<file path="src/rtl/ta_ldd_cmd_parser.sv">
// ta_ldd_cmd_parser
//   Host-side command front end for the LDD pulse generator. Receives
//   fixed 8-byte frames (5A, OP, WD, PL[31:24..7:0], CHK) on a byte
//   valid/ready stream. It validates each frame, holds the command-path and
//   capture-path control registers, and drives the pulse stage strobes.
//
// Ports
//   clk200            : 200 MHz clock, all logic on the rising edge
//   rst               : synchronous reset, active low
//   rx_data/rx_valid  : incoming command byte
//   rx_ready          : byte accepted when rx_valid && rx_ready
//   capr_rdy          : capture path ready, from the pulse stage
//   cap_mode          : 1 = capture path active, 0 = command path active
//   cap_wdis/cap_plus : capture window select / pulse count
//   cap_trig          : 1-cycle capture trigger
//   com_wdis/com_plus : command window select / pulse count
//   com_open/close    : 1-cycle command strobes
//   ack / err         : 1-cycle per-frame status pulses
//   err_code          : last error code (1 chk, 2 opcode, 3 busy, 4 timeout, 5 range)
//   frame_cnt         : count of successfully executed frames (wraps)
module ta_ldd_cmd_parser #(
  parameter int TOP0_0  = 3,
  parameter int LDD0_0  = 32,
  parameter int TIMEOUT = 2000
) (
  input  logic              clk200,
  input  logic              rst,
  input  logic [7:0]        rx_data,
  input  logic              rx_valid,
  output logic              rx_ready,
  input  logic              capr_rdy,
  output logic              cap_mode,
  output logic [TOP0_0-1:0] cap_wdis,
  output logic [LDD0_0-1:0] cap_plus,
  output logic              cap_trig,
  output logic [TOP0_0-1:0] com_wdis,
  output logic [LDD0_0-1:0] com_plus,
  output logic              com_open,
  output logic              com_close,
  output logic              ack,
  output logic              err,
  output logic [2:0]        err_code,
  output logic [15:0]       frame_cnt
);

  localparam int GAP_W = $clog2(TIMEOUT + 1);

  localparam logic [7:0] HDR      = 8'h5A;
  localparam logic [7:0] OP_OPEN  = 8'h01;
  localparam logic [7:0] OP_CLOSE = 8'h02;
  localparam logic [7:0] OP_ARM   = 8'h03;
  localparam logic [7:0] OP_MODE  = 8'h04;

  localparam logic [2:0] ERR_NONE  = 3'd0;
  localparam logic [2:0] ERR_CHK   = 3'd1;
  localparam logic [2:0] ERR_OP    = 3'd2;
  localparam logic [2:0] ERR_BUSY  = 3'd3;
  localparam logic [2:0] ERR_TMO   = 3'd4;
  localparam logic [2:0] ERR_RANGE = 3'd5;

  typedef enum logic [1:0] {
    ST_IDLE,
    ST_RECV,
    ST_CHECK,
    ST_EXEC
  } state_t;

  state_t state_q, state_d;

  logic [2:0]        idx_q, idx_d;
  logic [GAP_W-1:0]  gap_q, gap_d;
  logic [7:0]        op_q, op_d;
  logic [7:0]        wd_q, wd_d;
  logic [31:0]       pl_q, pl_d;
  logic [7:0]        chk_q, chk_d;

  // Result of the CHECK cycle, consumed by EXEC.
  logic [2:0]        pend_op_q, pend_op_d;
  logic [2:0]        pend_code_q, pend_code_d;

  logic              cap_mode_q, cap_mode_d;
  logic [TOP0_0-1:0] cap_wdis_q, cap_wdis_d;
  logic [LDD0_0-1:0] cap_plus_q, cap_plus_d;
  logic [TOP0_0-1:0] com_wdis_q, com_wdis_d;
  logic [LDD0_0-1:0] com_plus_q, com_plus_d;
  logic              cap_trig_q, cap_trig_d;
  logic              com_open_q, com_open_d;
  logic              com_close_q, com_close_d;
  logic              ack_q, ack_d;
  logic              err_q, err_d;
  logic [2:0]        err_code_q, err_code_d;
  logic [15:0]       frame_cnt_q, frame_cnt_d;

  logic              accept;
  logic [7:0]        chk_calc;
  logic [2:0]        frame_code;

  // Reset gates rx_ready directly so nothing is taken while rst is low.
  assign rx_ready = rst && ((state_q == ST_IDLE) || (state_q == ST_RECV));
  assign accept   = rx_valid && rx_ready;

  assign chk_calc = op_q ^ wd_q ^ pl_q[31:24] ^ pl_q[23:16] ^ pl_q[15:8] ^ pl_q[7:0];

  // Error classification; earlier tests take priority over later ones.
  always_comb begin
    frame_code = ERR_NONE;
    if (chk_calc != chk_q) begin
      frame_code = ERR_CHK;
    end else if ((op_q == 8'd0) || (op_q > OP_MODE)) begin
      frame_code = ERR_OP;
    end else if (((op_q == OP_OPEN) || (op_q == OP_ARM)) && ((wd_q >> TOP0_0) != 8'd0)) begin
      frame_code = ERR_RANGE;
    end else if ((op_q == OP_ARM) && !capr_rdy) begin
      frame_code = ERR_BUSY;
    end
  end

  always_comb begin
    state_d     = state_q;
    idx_d       = idx_q;
    gap_d       = gap_q;
    op_d        = op_q;
    wd_d        = wd_q;
    pl_d        = pl_q;
    chk_d       = chk_q;
    pend_op_d   = pend_op_q;
    pend_code_d = pend_code_q;
    cap_mode_d  = cap_mode_q;
    cap_wdis_d  = cap_wdis_q;
    cap_plus_d  = cap_plus_q;
    com_wdis_d  = com_wdis_q;
    com_plus_d  = com_plus_q;
    err_code_d  = err_code_q;
    frame_cnt_d = frame_cnt_q;
    cap_trig_d  = 1'b0;
    com_open_d  = 1'b0;
    com_close_d = 1'b0;
    ack_d       = 1'b0;
    err_d       = 1'b0;

    unique case (state_q)
      ST_IDLE: begin
        // Anything other than a header byte is swallowed as line noise.
        if (accept && (rx_data == HDR)) begin
          state_d = ST_RECV;
          idx_d   = 3'd1;
          gap_d   = '0;
        end
      end

      ST_RECV: begin
        if (accept) begin
          gap_d = '0;
          case (idx_q)
            3'd1:    op_d         = rx_data;
            3'd2:    wd_d         = rx_data;
            3'd3:    pl_d[31:24]  = rx_data;
            3'd4:    pl_d[23:16]  = rx_data;
            3'd5:    pl_d[15:8]   = rx_data;
            3'd6:    pl_d[7:0]    = rx_data;
            3'd7:    chk_d        = rx_data;
            default: ;
          endcase
          if (idx_q == 3'd7) begin
            state_d = ST_CHECK;
          end else begin
            idx_d = idx_q + 3'd1;
          end
        end else if (gap_q == GAP_W'(TIMEOUT)) begin
          // A byte arriving on this very cycle would have been taken above.
          state_d    = ST_IDLE;
          err_d      = 1'b1;
          err_code_d = ERR_TMO;
        end else begin
          gap_d = gap_q + GAP_W'(1);
        end
      end

      ST_CHECK: begin
        // Data registers update here so they lead their strobe by a cycle.
        pend_op_d   = op_q[2:0];
        pend_code_d = frame_code;
        if (frame_code == ERR_NONE) begin
          case (op_q)
            OP_OPEN: begin
              com_wdis_d = wd_q[TOP0_0-1:0];
              com_plus_d = pl_q[LDD0_0-1:0];
            end
            OP_ARM: begin
              cap_wdis_d = wd_q[TOP0_0-1:0];
              cap_plus_d = pl_q[LDD0_0-1:0];
            end
            OP_MODE: cap_mode_d = wd_q[0];
            default: ;
          endcase
        end
        state_d = ST_EXEC;
      end

      ST_EXEC: begin
        if (pend_code_q == ERR_NONE) begin
          ack_d       = 1'b1;
          frame_cnt_d = frame_cnt_q + 16'd1;
          case (pend_op_q)
            OP_OPEN[2:0]:  com_open_d  = 1'b1;
            OP_CLOSE[2:0]: com_close_d = 1'b1;
            OP_ARM[2:0]:   cap_trig_d  = 1'b1;
            default: ;
          endcase
        end else begin
          err_d      = 1'b1;
          err_code_d = pend_code_q;
        end
        state_d = ST_IDLE;
      end

      default: state_d = ST_IDLE;
    endcase
  end

  always_ff @(posedge clk200) begin
    if (!rst) begin
      state_q     <= ST_IDLE;
      idx_q       <= '0;
      gap_q       <= '0;
      op_q        <= '0;
      wd_q        <= '0;
      pl_q        <= '0;
      chk_q       <= '0;
      pend_op_q   <= '0;
      pend_code_q <= '0;
      cap_mode_q  <= 1'b0;
      cap_wdis_q  <= '0;
      cap_plus_q  <= '0;
      com_wdis_q  <= '0;
      com_plus_q  <= '0;
      cap_trig_q  <= 1'b0;
      com_open_q  <= 1'b0;
      com_close_q <= 1'b0;
      ack_q       <= 1'b0;
      err_q       <= 1'b0;
      err_code_q  <= '0;
      frame_cnt_q <= '0;
    end else begin
      state_q     <= state_d;
      idx_q       <= idx_d;
      gap_q       <= gap_d;
      op_q        <= op_d;
      wd_q        <= wd_d;
      pl_q        <= pl_d;
      chk_q       <= chk_d;
      pend_op_q   <= pend_op_d;
      pend_code_q <= pend_code_d;
      cap_mode_q  <= cap_mode_d;
      cap_wdis_q  <= cap_wdis_d;
      cap_plus_q  <= cap_plus_d;
      com_wdis_q  <= com_wdis_d;
      com_plus_q  <= com_plus_d;
      cap_trig_q  <= cap_trig_d;
      com_open_q  <= com_open_d;
      com_close_q <= com_close_d;
      ack_q       <= ack_d;
      err_q       <= err_d;
      err_code_q  <= err_code_d;
      frame_cnt_q <= frame_cnt_d;
    end
  end

  assign cap_mode  = cap_mode_q;
  assign cap_wdis  = cap_wdis_q;
  assign cap_plus  = cap_plus_q;
  assign cap_trig  = cap_trig_q;
  assign com_wdis  = com_wdis_q;
  assign com_plus  = com_plus_q;
  assign com_open  = com_open_q;
  assign com_close = com_close_q;
  assign ack       = ack_q;
  assign err       = err_q;
  assign err_code  = err_code_q;
  assign frame_cnt = frame_cnt_q;

endmodule

</file>
<file path="config.mk">
export PLATFORM = ihp-sg13g2
export DESIGN_NAME = ta_ldd_cmd_parser
export DESIGN_NICKNAME = d
export VERILOG_FILES = /design/src/rtl/ta_ldd_cmd_parser.sv
export SDC_FILE = /design/constraint.sdc
export NUM_CORES = 1
export LEC_CHECK = 0
export BUFFER_PORTS_ARGS = -buffer_cell sg13g2_buf_2
export CAP_MARGIN = 20
export CORE_MARGIN = 25
export CORE_UTILIZATION = 60
export DETAILED_ROUTE_END_ITERATION = 8
export PLACE_DENSITY = 0.88
export SLEW_MARGIN = 0
export SYNTH_ARGS = -nofsm -noshare
export SYNTH_HDL_FRONTEND = slang
export SYNTH_SLANG_ARGS = --single-unit
</file>
<file path="constraint.sdc">
create_clock -name clk200 -period 2.52 [get_ports clk200]
set_input_delay 0.252 -clock clk200 [delete_from_list [all_inputs] [get_ports clk200]]
set_output_delay 0.252 -clock clk200 [all_outputs]
set_load 0.05 [all_outputs]
</file>
==> results.sh, run 1 <==
export IMPL_power_leakage_nw=546
export IMPL_metal4_length_um=1020
export IMPL_dr_first_iter_drc_count=322
export IMPL_metal3_length_um=13500
export IMPL_grt_usage_pct=8.84
export IMPL_synthCells=822
export IMPL_rsz0062_at_grt="false"
export IMPL_vias_per_cell=5.57
export IMPL_grt_pass1_wl_um=46400
export IMPL_end_kind="flop"
export IMPL_tightest_slew_ns=0.507
export IMPL_ios=108
export IMPL_synth_top_area_share_pct=52.9
export IMPL_port_buffers=107
export IMPL_cts_resized=0
export IMPL_pwr_density_cell_mw_per_mm2=344
export IMPL_hp_start="rx_data[3]"
export IMPL_wl_metal2_um=15400
export IMPL_post_drt_wl_per_cell_um=25.9
export IMPL_reg2reg_depth=7
export IMPL_fin_cells=1155
export IMPL_yosysSeqAreaShare_pct=52.9
export IMPL_fmax_mhz=478
export IMPL_wl_um=29900
export IMPL_synth_seq_cells=173
export IMPL_drt_pass1_iter_count=4
export IMPL_clkSinkCount=173
export IMPL_drv_fanout=1
export IMPL_via_count=6432
export IMPL_num_rows=42
export IMPL_cts_tree="built"
export IMPL_yosysTopAreaCell="dfrbpq_1"
export IMPL_pre_cts_slack_ns=0.439
export IMPL_r2r_setup_slack_ns=0.43
export IMPL_nets=1156
export IMPL_cts_htree_levels=5
export IMPL_crit_arrival_ns=2.35
export IMPL_hp_class="in -> reg"
export IMPL_hold_violations=0
export IMPL_setup_viol_count_final=0
export IMPL_postRouteAntennaNets=0
export IMPL_hpwlAfterDp_um=22600
export IMPL_die_w_um=213
export IMPL_failed_checks="fanout limit"
export IMPL_insertion_delay_ns=0.37
export IMPL_setup_slack_ns=0.429
export IMPL_cts_setup_buffers=0
export IMPL_grt_ovfl_total=0
export IMPL_clock_path_buffers=3
export IMPL_gp_congestion=0.541
export IMPL_yosysUniqueCellTypes=34
export IMPL_crit_type="reg -> reg"
export IMPL_clk_pin_slew_ns=0.03
export IMPL_vdd_ir_drop_worst_mv=4.37
export IMPL_regArea_mm2=0.00848
export IMPL_syn_cell_area_mm2=0.0160
export IMPL_die_area_mm2=0.0456
export IMPL_dp_cells=1093
export IMPL_maxCapViolations=0
export IMPL_finalCriticalPeriod_ns=2.09
export IMPL_maxSlewHeadroom_pct=79.8
export IMPL_nWellTaps=0
export IMPL_finalSetupTns_ns=0
export IMPL_outcome="finished with violations"
export IMPL_cp_start_kind="flop"
export IMPL_ys_warnings_count=1
export IMPL_first_global_vias=6690
export IMPL_fin_crit_sh_pct=83.0
export IMPL_cts_hold_buf=0
export IMPL_core_area_mm2=0.0258
export IMPL_slew_violations=0
export IMPL_avgSynthCellArea_um2=19.5
export IMPL_worst_clock_skew_ns=0.00659
export IMPL_start_util_pct=62.1
export IMPL_antenna_cells=0
export IMPL_antenna_found_initial=0
export IMPL_required_ns=2.77
export IMPL_area_delta_synth_final_pct=20.2
export IMPL_fillerInstances=1048
export IMPL_timing_rr_start="op_q[2]$_SDFFE_PN0P_"
export IMPL_hold_depth=3
export IMPL_multi_input_area_mm2=0.00652
export IMPL_total_power_mw=6.62
export IMPL_synth_area_leaders="dfrbpq_1, mux2_1, and2_1, xnor2_1, a21oi_1"
export IMPL_grt_max_degree=17
export IMPL_drc=0
export IMPL_cp_max_fo=8
export IMPL_die_height_um=213
export IMPL_numCtsBuffers=49
export IMPL_r2r_end="cap_plus[3]$_SDFFE_PN0P_"
export IMPL_root_buffer="buf_8"
export IMPL_holdPathEnd="op_q[3]$_SDFFE_PN0P_"
export IMPL_drive_gt1_share_pct=15.1
-- cell families (layout without fill, tap and decap cells) --
family | Yosys count | in the layout | share of synthesized area [%]
flip-flops | 173 | 173 | 52.9
AND/OR/NAND/NOR | 340 | 340 | 19.4
AO/OA/AOI/OAI | 68 | 68 | 3.98
other | 1 | 173 | 0.0453
buffers and inverters | 75 | 236 | 6.41
XOR/XNOR | 65 | 65 | 5.89
multiplexers | 100 | 100 | 11.4
-- registers in the layout, summed over array words and instances, names as in the netlist, 8 cells and up --
name	count
op_q	8
gap_q	11
cap_plus	32
chk_q	8
wd_q	8
pl_q	32
frame_cnt	16
com_plus	32
-- power by group --
part | switching [mW] | internal, mW | total, mW
sequential | 0.0000477 | 3.72 | 3.72
combinational | 0.0810 | 0.0141 | 0.0952
clock | 0.909 | 1.90 | 2.81
total | 0.990 | 5.63 | 6.62
-- worst max-delay path by stage --
stage / cells past startpoint / to / slack [ns] / startpoint
5_1_grt: 7 / cap_plus[2]$_SDFFE_PN0P_ / 0.30 / wd_q[3]$_SDFFE_PN0P_
6_report: 7 / cap_plus[3]$_SDFFE_PN0P_ / 0.43 / op_q[2]$_SDFFE_PN0P_
4_1_cts: 7 / cap_plus[3]$_SDFFE_PN0P_ / 0.45 / op_q[2]$_SDFFE_PN0P_
3_3_place_gp: 7 / cap_plus[4]$_SDFFE_PN0P_ / 0.48 / op_q[4]$_SDFFE_PN0P_
2_1_floorplan: 9 / cap_wdis[0]$_SDFFE_PN0P_ / 1.01 / op_q[1]$_SDFFE_PN0P_
3_5_place_dp: 7 / cap_plus[2]$_SDFFE_PN0P_ / 0.44 / pl_q[27]$_SDFFE_PN0P_
-- synth_stat cells, drive strengths merged --
| library cell | number |
|---|---|
| nand3 | 7 |
| nand2b | 33 |
| and2 | 142 |
| nor2 | 40 |
| a22oi | 3 |
| inv | 10 |
| a21oi | 47 |
| nand3b | 4 |
| a21o | 3 |
| tiehi | 1 |
| nand2 | 47 |
| or3 | 8 |
| o21ai | 14 |
| and3 | 10 |
| xor2 | 15 |
| dlygate4sd2 | 5 |
| nor4 | 7 |
| nor3 | 15 |
| dfrbpq | 173 |
| buf | 60 |
| nand4 | 12 |
| nor2b | 10 |
| and4 | 5 |
| a221oi | 1 |
| xnor2 | 50 |
| mux2 | 100 |
-- worst max-delay path: stages, from the launching register on --
cell,delay [ns]
dfrbpq_1,0.27
xnor2_1,0.14
xnor2_1,0.12
xnor2_1,0.12
nand4_1,0.26
nor4_2,0.50
buf_1,0.32
mux2_2,0.23
-- per-stage QoR --
stage,instance area (µm²),util (%),hold slack (ns)
3_3_place_gp,17700,68.5,0.271
3_5_place_dp,17700,68.5,0.281
6_report,19300,74.6,0.101
5_1_grt,19300,74.6,0.0945
2_1_floorplan,17300,-,0.254
4_1_cts,19300,74.6,0.0842
-- layout make-up --
cell class	instances	area share, %
Clock buffer	49	7.80
Clock inverter	13	0.367
Inverter	10	0.282
Tie cell	173	6.51
Sequential cell	173	44.0
Multi-Input combinational cell	573	33.8
Timing Repair Buffer	164	7.21
-- layout by cell type (no fill, tap or decap) --
| cell | Yosys | routed |
|---|---|---|
| dfrbpq_1 | 173 | 173 |
| tiehi | 1 | 173 |
| and2_1 | 142 | 142 |
| buf_2 | 11 | 110 |
| mux2_1 | 90 | 90 |
| buf_1 | 30 | 54 |
| xnor2_1 | 50 | 50 |
| nand2_1 | 47 | 47 |
| a21oi_1 | 47 | 47 |
| nor2_1 | 40 | 40 |
| nand2b_1 | 33 | 33 |
| buf_8 | 10 | 33 |
| inv_1 | 10 | 23 |
| buf_16 | 7 | 16 |
| xor2_1 | 15 | 15 |
| o21ai_1 | 14 | 14 |
| nor3_1 | 13 | 13 |
| nand4_1 | 12 | 12 |
| and3_1 | 10 | 10 |
| mux2_2 | 10 | 10 |
| nor2b_1 | 9 | 9 |
| or3_1 | 8 | 8 |
| nand3_1 | 7 | 7 |
| nor4_1 | 5 | 5 |
| and4_1 | 5 | 5 |
| nand3b_1 | 4 | 4 |
| a22oi_1 | 3 | 3 |
| a21o_1 | 3 | 3 |
| nor4_2 | 2 | 2 |
| nor3_2 | 2 | 2 |
| nor2b_2 | 1 | 1 |
| a221oi_1 | 1 | 1 |
-- per-layer routing --
layer   part of all wire (%)  GRT usage [%]  vias to the layer above
Metal1                     -              -                     3344
Metal2                    52           21.9                     2914
Metal3                    45           14.1                      174
Metal4                   3.4          0.145                        0
Metal5                     0              0                        -
Power figures use the tool's default switching activity.
==> run 2, diff against run 1 <==
--- a/config.mk
+++ b/config.mk
@@ -8,9 +8,9 @@
 export BUFFER_PORTS_ARGS = -buffer_cell sg13g2_buf_2
 export CAP_MARGIN = 20
 export CORE_MARGIN = 25
-export CORE_UTILIZATION = 60
+export CORE_UTILIZATION = 58
 export DETAILED_ROUTE_END_ITERATION = 8
-export PLACE_DENSITY = 0.88
+export PLACE_DENSITY = 0.86
 export SLEW_MARGIN = 0
 export SYNTH_ARGS = -nofsm -noshare
 export SYNTH_HDL_FRONTEND = slang
==> constraint.sdc (replaced) <==
create_clock -name clk200 -period 2.1 [get_ports clk200]
set_input_delay 0.21 -clock clk200 [delete_from_list [all_inputs] [get_ports clk200]]
set_output_delay 0.21 -clock clk200 [all_outputs]
set_load 0.05 [all_outputs]
==> run 2 against run 1 <==
  * Clock skew about the same
  * Worst setup slack lost 0.20 ns
  * Sequential share of layout area decreased by 0.14 points
  * Largest cell class unchanged
  * Critical endpoint is now cap_plus[2]$_SDFFE_PN0P_
  * Highest routed layer is now Metal5
  * Maximum frequency rose by 12%
  * Utilization down 2.8 points
  * Sequential power is 20% higher
  * The run still ends with fanout limit unresolved
  * Routed wire length shrank 3.2%
  * Die area increased by 2.6%
  * Global-route usage shrank 0.62 points
  * Total power up 20%
==> results.sh, run 2 (synthesized netlist as in run 1, its figures left out) <==
export IMPL_outcome="finished with violations"
export IMPL_failed_checks="fanout limit"
export IMPL_fin_crit_sh_pct=89.1
export IMPL_worst_clock_skew_ns=0.00626
export IMPL_required_ns=2.35
export IMPL_cp_num_buf_inv=2
export IMPL_cts_setup_buffers=0
export IMPL_swShare_pct=14.7
export IMPL_first_global_vias=6526
export IMPL_setup_slack_ns=0.228
export IMPL_cts_tree="built"
export IMPL_design_area_mm2=0.0193
export IMPL_pwr_share_seq_pct=56.3
export IMPL_num_rows=43
export IMPL_root_buffer="buf_8"
export IMPL_die_area_mm2=0.0468
export IMPL_r2r_setup_slack_ns=0.23
export IMPL_pre_cts_slack_ns=0.236
export IMPL_clk_pin_slew_ns=0.03
export IMPL_power_switching_mw=1.17
export IMPL_start_util_pct=59.6
export IMPL_finalCriticalPeriod_ns=1.87
export IMPL_crit_family="simple AND/OR/NAND/NOR gates"
export IMPL_insertion_delay_ns=0.37
export IMPL_die_w_um=216
export IMPL_dr_first_iter_drc_count=269
export IMPL_power_leakage_nw=607
export IMPL_ios=108
export IMPL_clock_path_buffers=3
export IMPL_rsz0062_at_grt="false"
export IMPL_antenna_cells=0
export IMPL_drive_gt1_share_pct=15.1
export IMPL_postRouteAntennaNets=0
export IMPL_critPathMaxStageDelay_ns=0.27
export IMPL_drt_pass1_iter_count=4
export IMPL_fmax_mhz=534
export IMPL_end_kind="flop"
export IMPL_cp_start_kind="flop"
export IMPL_grt_ovfl_total=0
export IMPL_hp_class="in -> reg"
export IMPL_grt_pass1_wl_um=44900
export IMPL_maxSlewHeadroom_pct=86.6
export IMPL_drv_fanout=1
export IMPL_grt_max_degree=17
export IMPL_maxCapViolations=0
export IMPL_antenna_found_initial=0
export IMPL_post_drt_wl_per_cell_um=25.0
export IMPL_crit_arrival_ns=2.12
export IMPL_gp_congestion=0.535
export IMPL_via_count=6218
export IMPL_place_area_mm2=0.0178
export IMPL_cp_max_fo=8
export IMPL_pwr_density_cell_mw_per_mm2=410
export IMPL_port_buffers=107
export IMPL_grt_usage_pct=8.22
export IMPL_drc=0
export IMPL_regArea_mm2=0.00848
export IMPL_vdd_ir_drop_worst_mv=5.20
export IMPL_crit_top_cell="xnor2_1"
export IMPL_numCtsBuffers=49
export IMPL_cts_hold_buf=0
export IMPL_p_int_mw=6.76
export IMPL_core_area_mm2=0.0269
export IMPL_area_delta_synth_final_pct=20.6
export IMPL_cts_resized=0
export IMPL_fillerInstances=1140
export IMPL_multi_input_area_mm2=0.00652
export IMPL_crit_slowest_cell="nand4_1"
export IMPL_nWellTaps=0
export IMPL_slew_violations=0
export IMPL_crit_type="reg -> reg"
export IMPL_cts_htree_levels=5
export IMPL_clkSinkCount=173
export IMPL_nets=1162
export IMPL_vias_per_cell=5.36
export IMPL_layout_common_cells="dfrbpq_1, tiehi, and2_1"
export IMPL_wl_um=29000
export IMPL_hpwlAfterDp_um=21500
export IMPL_hold_violations=0
export IMPL_setup_viol_count_final=0
export IMPL_pwr_share_clk_pct=42.2
export IMPL_die_height_um=216
export IMPL_path_cells="xnor2_1 -> xnor2_1 -> xnor2_1 -> nand4_1 -> nor4_2 -> buf_1 -> buf_2 -> mux2_2"
export IMPL_finalSetupTns_ns=0
export IMPL_tightest_slew_ns=0.337
export IMPL_p_comb_share_pct=1.4
## run 2: cell types whose count changed in the layout (fill, tap and decap cells not counted)
cell   change
buf_1      +5
buf_8      +1
## run 2: power by group through the flow
stage | Clock, mW | Sequential [mW] | Combinational, mW
detailed placement | 0 | 4.50 | 0.105
global placement | 0 | 4.50 | 0.105
floorplan | 0 | 4.50 | 0.0853
finish | 3.35 | 4.46 | 0.114
CTS | 3.37 | 4.46 | 0.107
global route | 3.52 | 4.46 | 0.129
## run 2: final cells by class
cell class / instances / area share [%]
Clock buffer: 49 / 7.78
Inverter: 10 / 0.282
Timing Repair Buffer: 170 / 7.50
Sequential cell: 173 / 43.8
Multi-Input combinational cell: 573 / 33.7
Clock inverter: 13 / 0.366
Tie cell: 173 / 6.49
## run 2: worst reg2reg max path, stage by stage (launching register included)
cell and delay, ns:
dfrbpq_1 0.21, xnor2_1 0.17, xnor2_1 0.15, xnor2_1 0.12, nand4_1 0.27, nor4_2 0.21
buf_1 0.21, buf_2 0.20, mux2_2 0.20
## run 2: path summary, 6_finish.rpt
kind                             startpoint                  endpoint  cells past startpoint
setup reg to reg       wd_q[4]$_SDFFE_PN0P_  cap_plus[2]$_SDFFE_PN0P_                      8
setup / recovery       wd_q[4]$_SDFFE_PN0P_  cap_plus[2]$_SDFFE_PN0P_                      8
hold reg to reg   pend_op_q[1]$_SDFFE_PN0P_       com_open$_SDFF_PN0_                      1
hold / removal                   rx_data[3]     pl_q[27]$_SDFFE_PN0P_                      3
## run 2: per-layer routing
layer   up-vias  wire length, µm  track usage [%]
Metal1     3358                -                -
Metal2     2778            15100             19.8
Metal3       75            13200             13.6
Metal4        7              552            0.120
Metal5        -              110                0
## run 2: stage by stage
stage	std cells	hold slack, ns	power, mW	util (%)
2_1_floorplan	994	0.254	4.59	-
3_3_place_gp	1099	0.276	4.61	66.0
3_5_place_dp	1099	0.273	4.61	66.0
4_1_cts	1161	0.0371	7.94	71.8
5_1_grt	1161	0.0534	8.11	71.8
6_report	1161	0.0567	7.92	71.8
==> run 3, diff against run 2 <==
--- a/config.mk
+++ b/config.mk
@@ -8,9 +8,9 @@
 export BUFFER_PORTS_ARGS = -buffer_cell sg13g2_buf_2
 export CAP_MARGIN = 20
 export CORE_MARGIN = 25
-export CORE_UTILIZATION = 58
+export CORE_UTILIZATION = 60
 export DETAILED_ROUTE_END_ITERATION = 8
-export PLACE_DENSITY = 0.86
+export PLACE_DENSITY = 0.88
 export SLEW_MARGIN = 0
 export SYNTH_ARGS = -nofsm -noshare
 export SYNTH_HDL_FRONTEND = slang
==> constraint.sdc (replaced) <==
create_clock -name clk200 -period 2.3 [get_ports clk200]
set_input_delay 0.23 -clock clk200 [delete_from_list [all_inputs] [get_ports clk200]]
set_output_delay 0.23 -clock clk200 [all_outputs]
set_load 0.05 [all_outputs]
==> run 3 against run 2 <==
  * The flow still finishes with violations (fanout limit)
  * Worst setup slack better by 0.15 ns
  * Clock power is 8.4% lower
  * Utilization is 2.9 points higher
  * Critical path depth stayed put
  * Global-route usage is 0.46 points higher
  * Worst hold slack better by 0.041 ns
  * Via count is 1.5% higher
  * Combinational power is 8% lower
  * Maximum frequency is 2.3% lower
  * Non-clock buffer count is 2 lower
  * Total power is 8.5% lower
  * Final cell count is 0.17% lower
  * Critical path type unchanged
  * Critical endpoint is now com_plus[8]$_SDFFE_PN0P_
==> results.sh, run 3 (synthesized netlist as in run 1, its figures left out) <==
export IMPL_total_power_mw=7.25
export IMPL_required_ns=2.55
export IMPL_timing_rr_start="op_q[2]$_SDFFE_PN0P_"
export IMPL_multi_input_area_mm2=0.00652
export IMPL_grt_usage_pct=8.67
export IMPL_cts_setup_buffers=0
export IMPL_fin_cells=1159
export IMPL_final_util_pct=74.7
export IMPL_whs_ns=0.0980
export IMPL_fmax_mhz=522
export IMPL_p_comb_share_pct=1.4
export IMPL_fillerInstances=1048
export IMPL_dr_first_iter_drc_count=291
export IMPL_grtUsagemetal4_pct=0.0483
export IMPL_worst_clock_skew_ns=0.00531
export IMPL_numCtsBuffers=49
export IMPL_maxCapViolations=0
export IMPL_clock_path_buffers=3
export IMPL_reg2reg_depth=8
export IMPL_die_w_um=213
export IMPL_area_delta_synth_final_pct=20.4
export IMPL_crit_slowest_cell="dfrbpq_1"
export IMPL_port_buffers=107
export IMPL_die_area_mm2=0.0456
export IMPL_pre_cts_slack_ns=0.401
export IMPL_layout_common_cells="dfrbpq_1, tiehi, and2_1"
export IMPL_regArea_mm2=0.00848
export IMPL_grt_pass1_wl_um=45600
export IMPL_maxSlewHeadroom_pct=81.3
export IMPL_rsz0062_at_grt="false"
export IMPL_outcome="finished with violations"
export IMPL_clkSinkCount=173
export IMPL_cp_max_fo=8
export IMPL_r2r_end="com_plus[8]$_SDFFE_PN0P_"
export IMPL_cts_hold_buf=0
export IMPL_finalCriticalPeriod_ns=1.92
export IMPL_vdd_ir_drop_worst_mv=5.62
export IMPL_critPathMaxStageDelay_ns=0.27
export IMPL_via_count=6311
export IMPL_hpwlAfterDp_um=21600
export IMPL_postRouteAntennaNets=0
export IMPL_nets=1160
export IMPL_slew_violations=0
export IMPL_cp_start_kind="flop"
export IMPL_drc=0
export IMPL_holdPathEnd="pl_q[27]$_SDFFE_PN0P_"
export IMPL_swShare_pct=14.9
export IMPL_drive_gt1_share_pct=15.0
export IMPL_nWellTaps=0
export IMPL_dp_cells=1097
export IMPL_crit_arrival_ns=2.17
export IMPL_hp_class="in -> reg"
export IMPL_power_switching_mw=1.08
export IMPL_root_buffer="buf_8"
export IMPL_ios=108
export IMPL_hp_start="rx_data[3]"
export IMPL_core_area_mm2=0.0258
export IMPL_first_global_vias=6717
export IMPL_design_area_mm2=0.0193
export IMPL_antenna_cells=0
export IMPL_post_drt_wl_per_cell_um=25.1
export IMPL_finalSetupTns_ns=0
export IMPL_path_cells="xnor2_1 -> xnor2_1 -> xnor2_1 -> nand4_1 -> nor4_2 -> buf_1 -> buf_1 -> mux2_2"
export IMPL_fin_crit_sh_pct=83.3
export IMPL_cts_resized=0
export IMPL_metal3_usage_pct=14.3
export IMPL_antenna_found_initial=0
export IMPL_start_util_pct=62.1
export IMPL_end_kind="flop"
export IMPL_hold_violations=0
export IMPL_wl_um=29100
export IMPL_failed_checks="fanout limit"
export IMPL_gp_congestion=0.538
export IMPL_setup_slack_ns=0.383
export IMPL_drv_fanout=1
export IMPL_busiest_layer="Metal2"
export IMPL_pwr_density_cell_mw_per_mm2=375
export IMPL_metal2_usage_pct=21.1
export IMPL_crit_top_cell="xnor2_1"
export IMPL_cts_htree_levels=5
export IMPL_p_int_mw=6.17
export IMPL_power_leakage_nw=546
export IMPL_pwr_share_seq_pct=56.2
export IMPL_place_area_mm2=0.0177
export IMPL_num_rows=42
export IMPL_clk_pin_slew_ns=0.03
export IMPL_pwr_share_clk_pct=42.3
export IMPL_setup_viol_count_final=0
export IMPL_grt_max_degree=17
export IMPL_hold_depth=3
export IMPL_cts_tree="built"
export IMPL_r2r_setup_slack_ns=0.38
export IMPL_grt_ovfl_total=0
export IMPL_crit_type="reg -> reg"
export IMPL_tightest_slew_ns=0.469
export IMPL_drt_pass1_iter_count=4
export IMPL_insertion_delay_ns=0.37
export IMPL_die_height_um=213
export IMPL_vias_per_cell=5.45
[run 3: worst max path at each step]
| stage | from | end | slack [ns] |
|---|---|---|---|
| after floorplan | op_q[1]$_SDFFE_PN0P_ | cap_wdis[0]$_SDFFE_PN0P_ | 0.79 |
| after global placement | pl_q[4]$_SDFFE_PN0P_ | com_plus[9]$_SDFFE_PN0P_ | 0.44 |
| after detailed placement | op_q[2]$_SDFFE_PN0P_ | com_plus[5]$_SDFFE_PN0P_ | 0.40 |
| after CTS | op_q[2]$_SDFFE_PN0P_ | com_plus[5]$_SDFFE_PN0P_ | 0.38 |
| after global routing | pl_q[4]$_SDFFE_PN0P_ | com_plus[5]$_SDFFE_PN0P_ | 0.25 |
| final | op_q[2]$_SDFFE_PN0P_ | com_plus[8]$_SDFFE_PN0P_ | 0.38 |
[run 3: power groups by stage]
stage	registers, mW	logic [mW]	clock network, mW
6_report	4.07	0.105	3.07
4_1_cts	4.07	0.0962	3.09
3_5_place_dp	4.11	0.0958	0
5_1_grt	4.07	0.119	3.23
2_1_floorplan	4.11	0.0779	0
3_3_place_gp	4.11	0.0951	0
[run 3: critical path, delay by kind of cell (launching register included)]
family	cells	cell delay [ns]
buffers and inverters	2	0.46
AND/OR/NAND/NOR	2	0.44
XOR/XNOR	3	0.40
flip-flops	1	0.27
multiplexers	1	0.23
[run 3: final cells by class]
type	count	area share (%)
sequential	173	43.9
multi-input combinational	573	33.8
clock buffer	49	7.79
timing repair buffer	168	7.35
tie	173	6.50
clock inverter	13	0.367
inverter	10	0.282
[run 3: per-layer routing]
layer	part of all wire, %	wire length, µm	vias up
Metal2	52	15000	2855
Metal3	46	13400	107
Metal4	2.3	666	0
Metal1	-	-	3349
Metal5	0	0	-
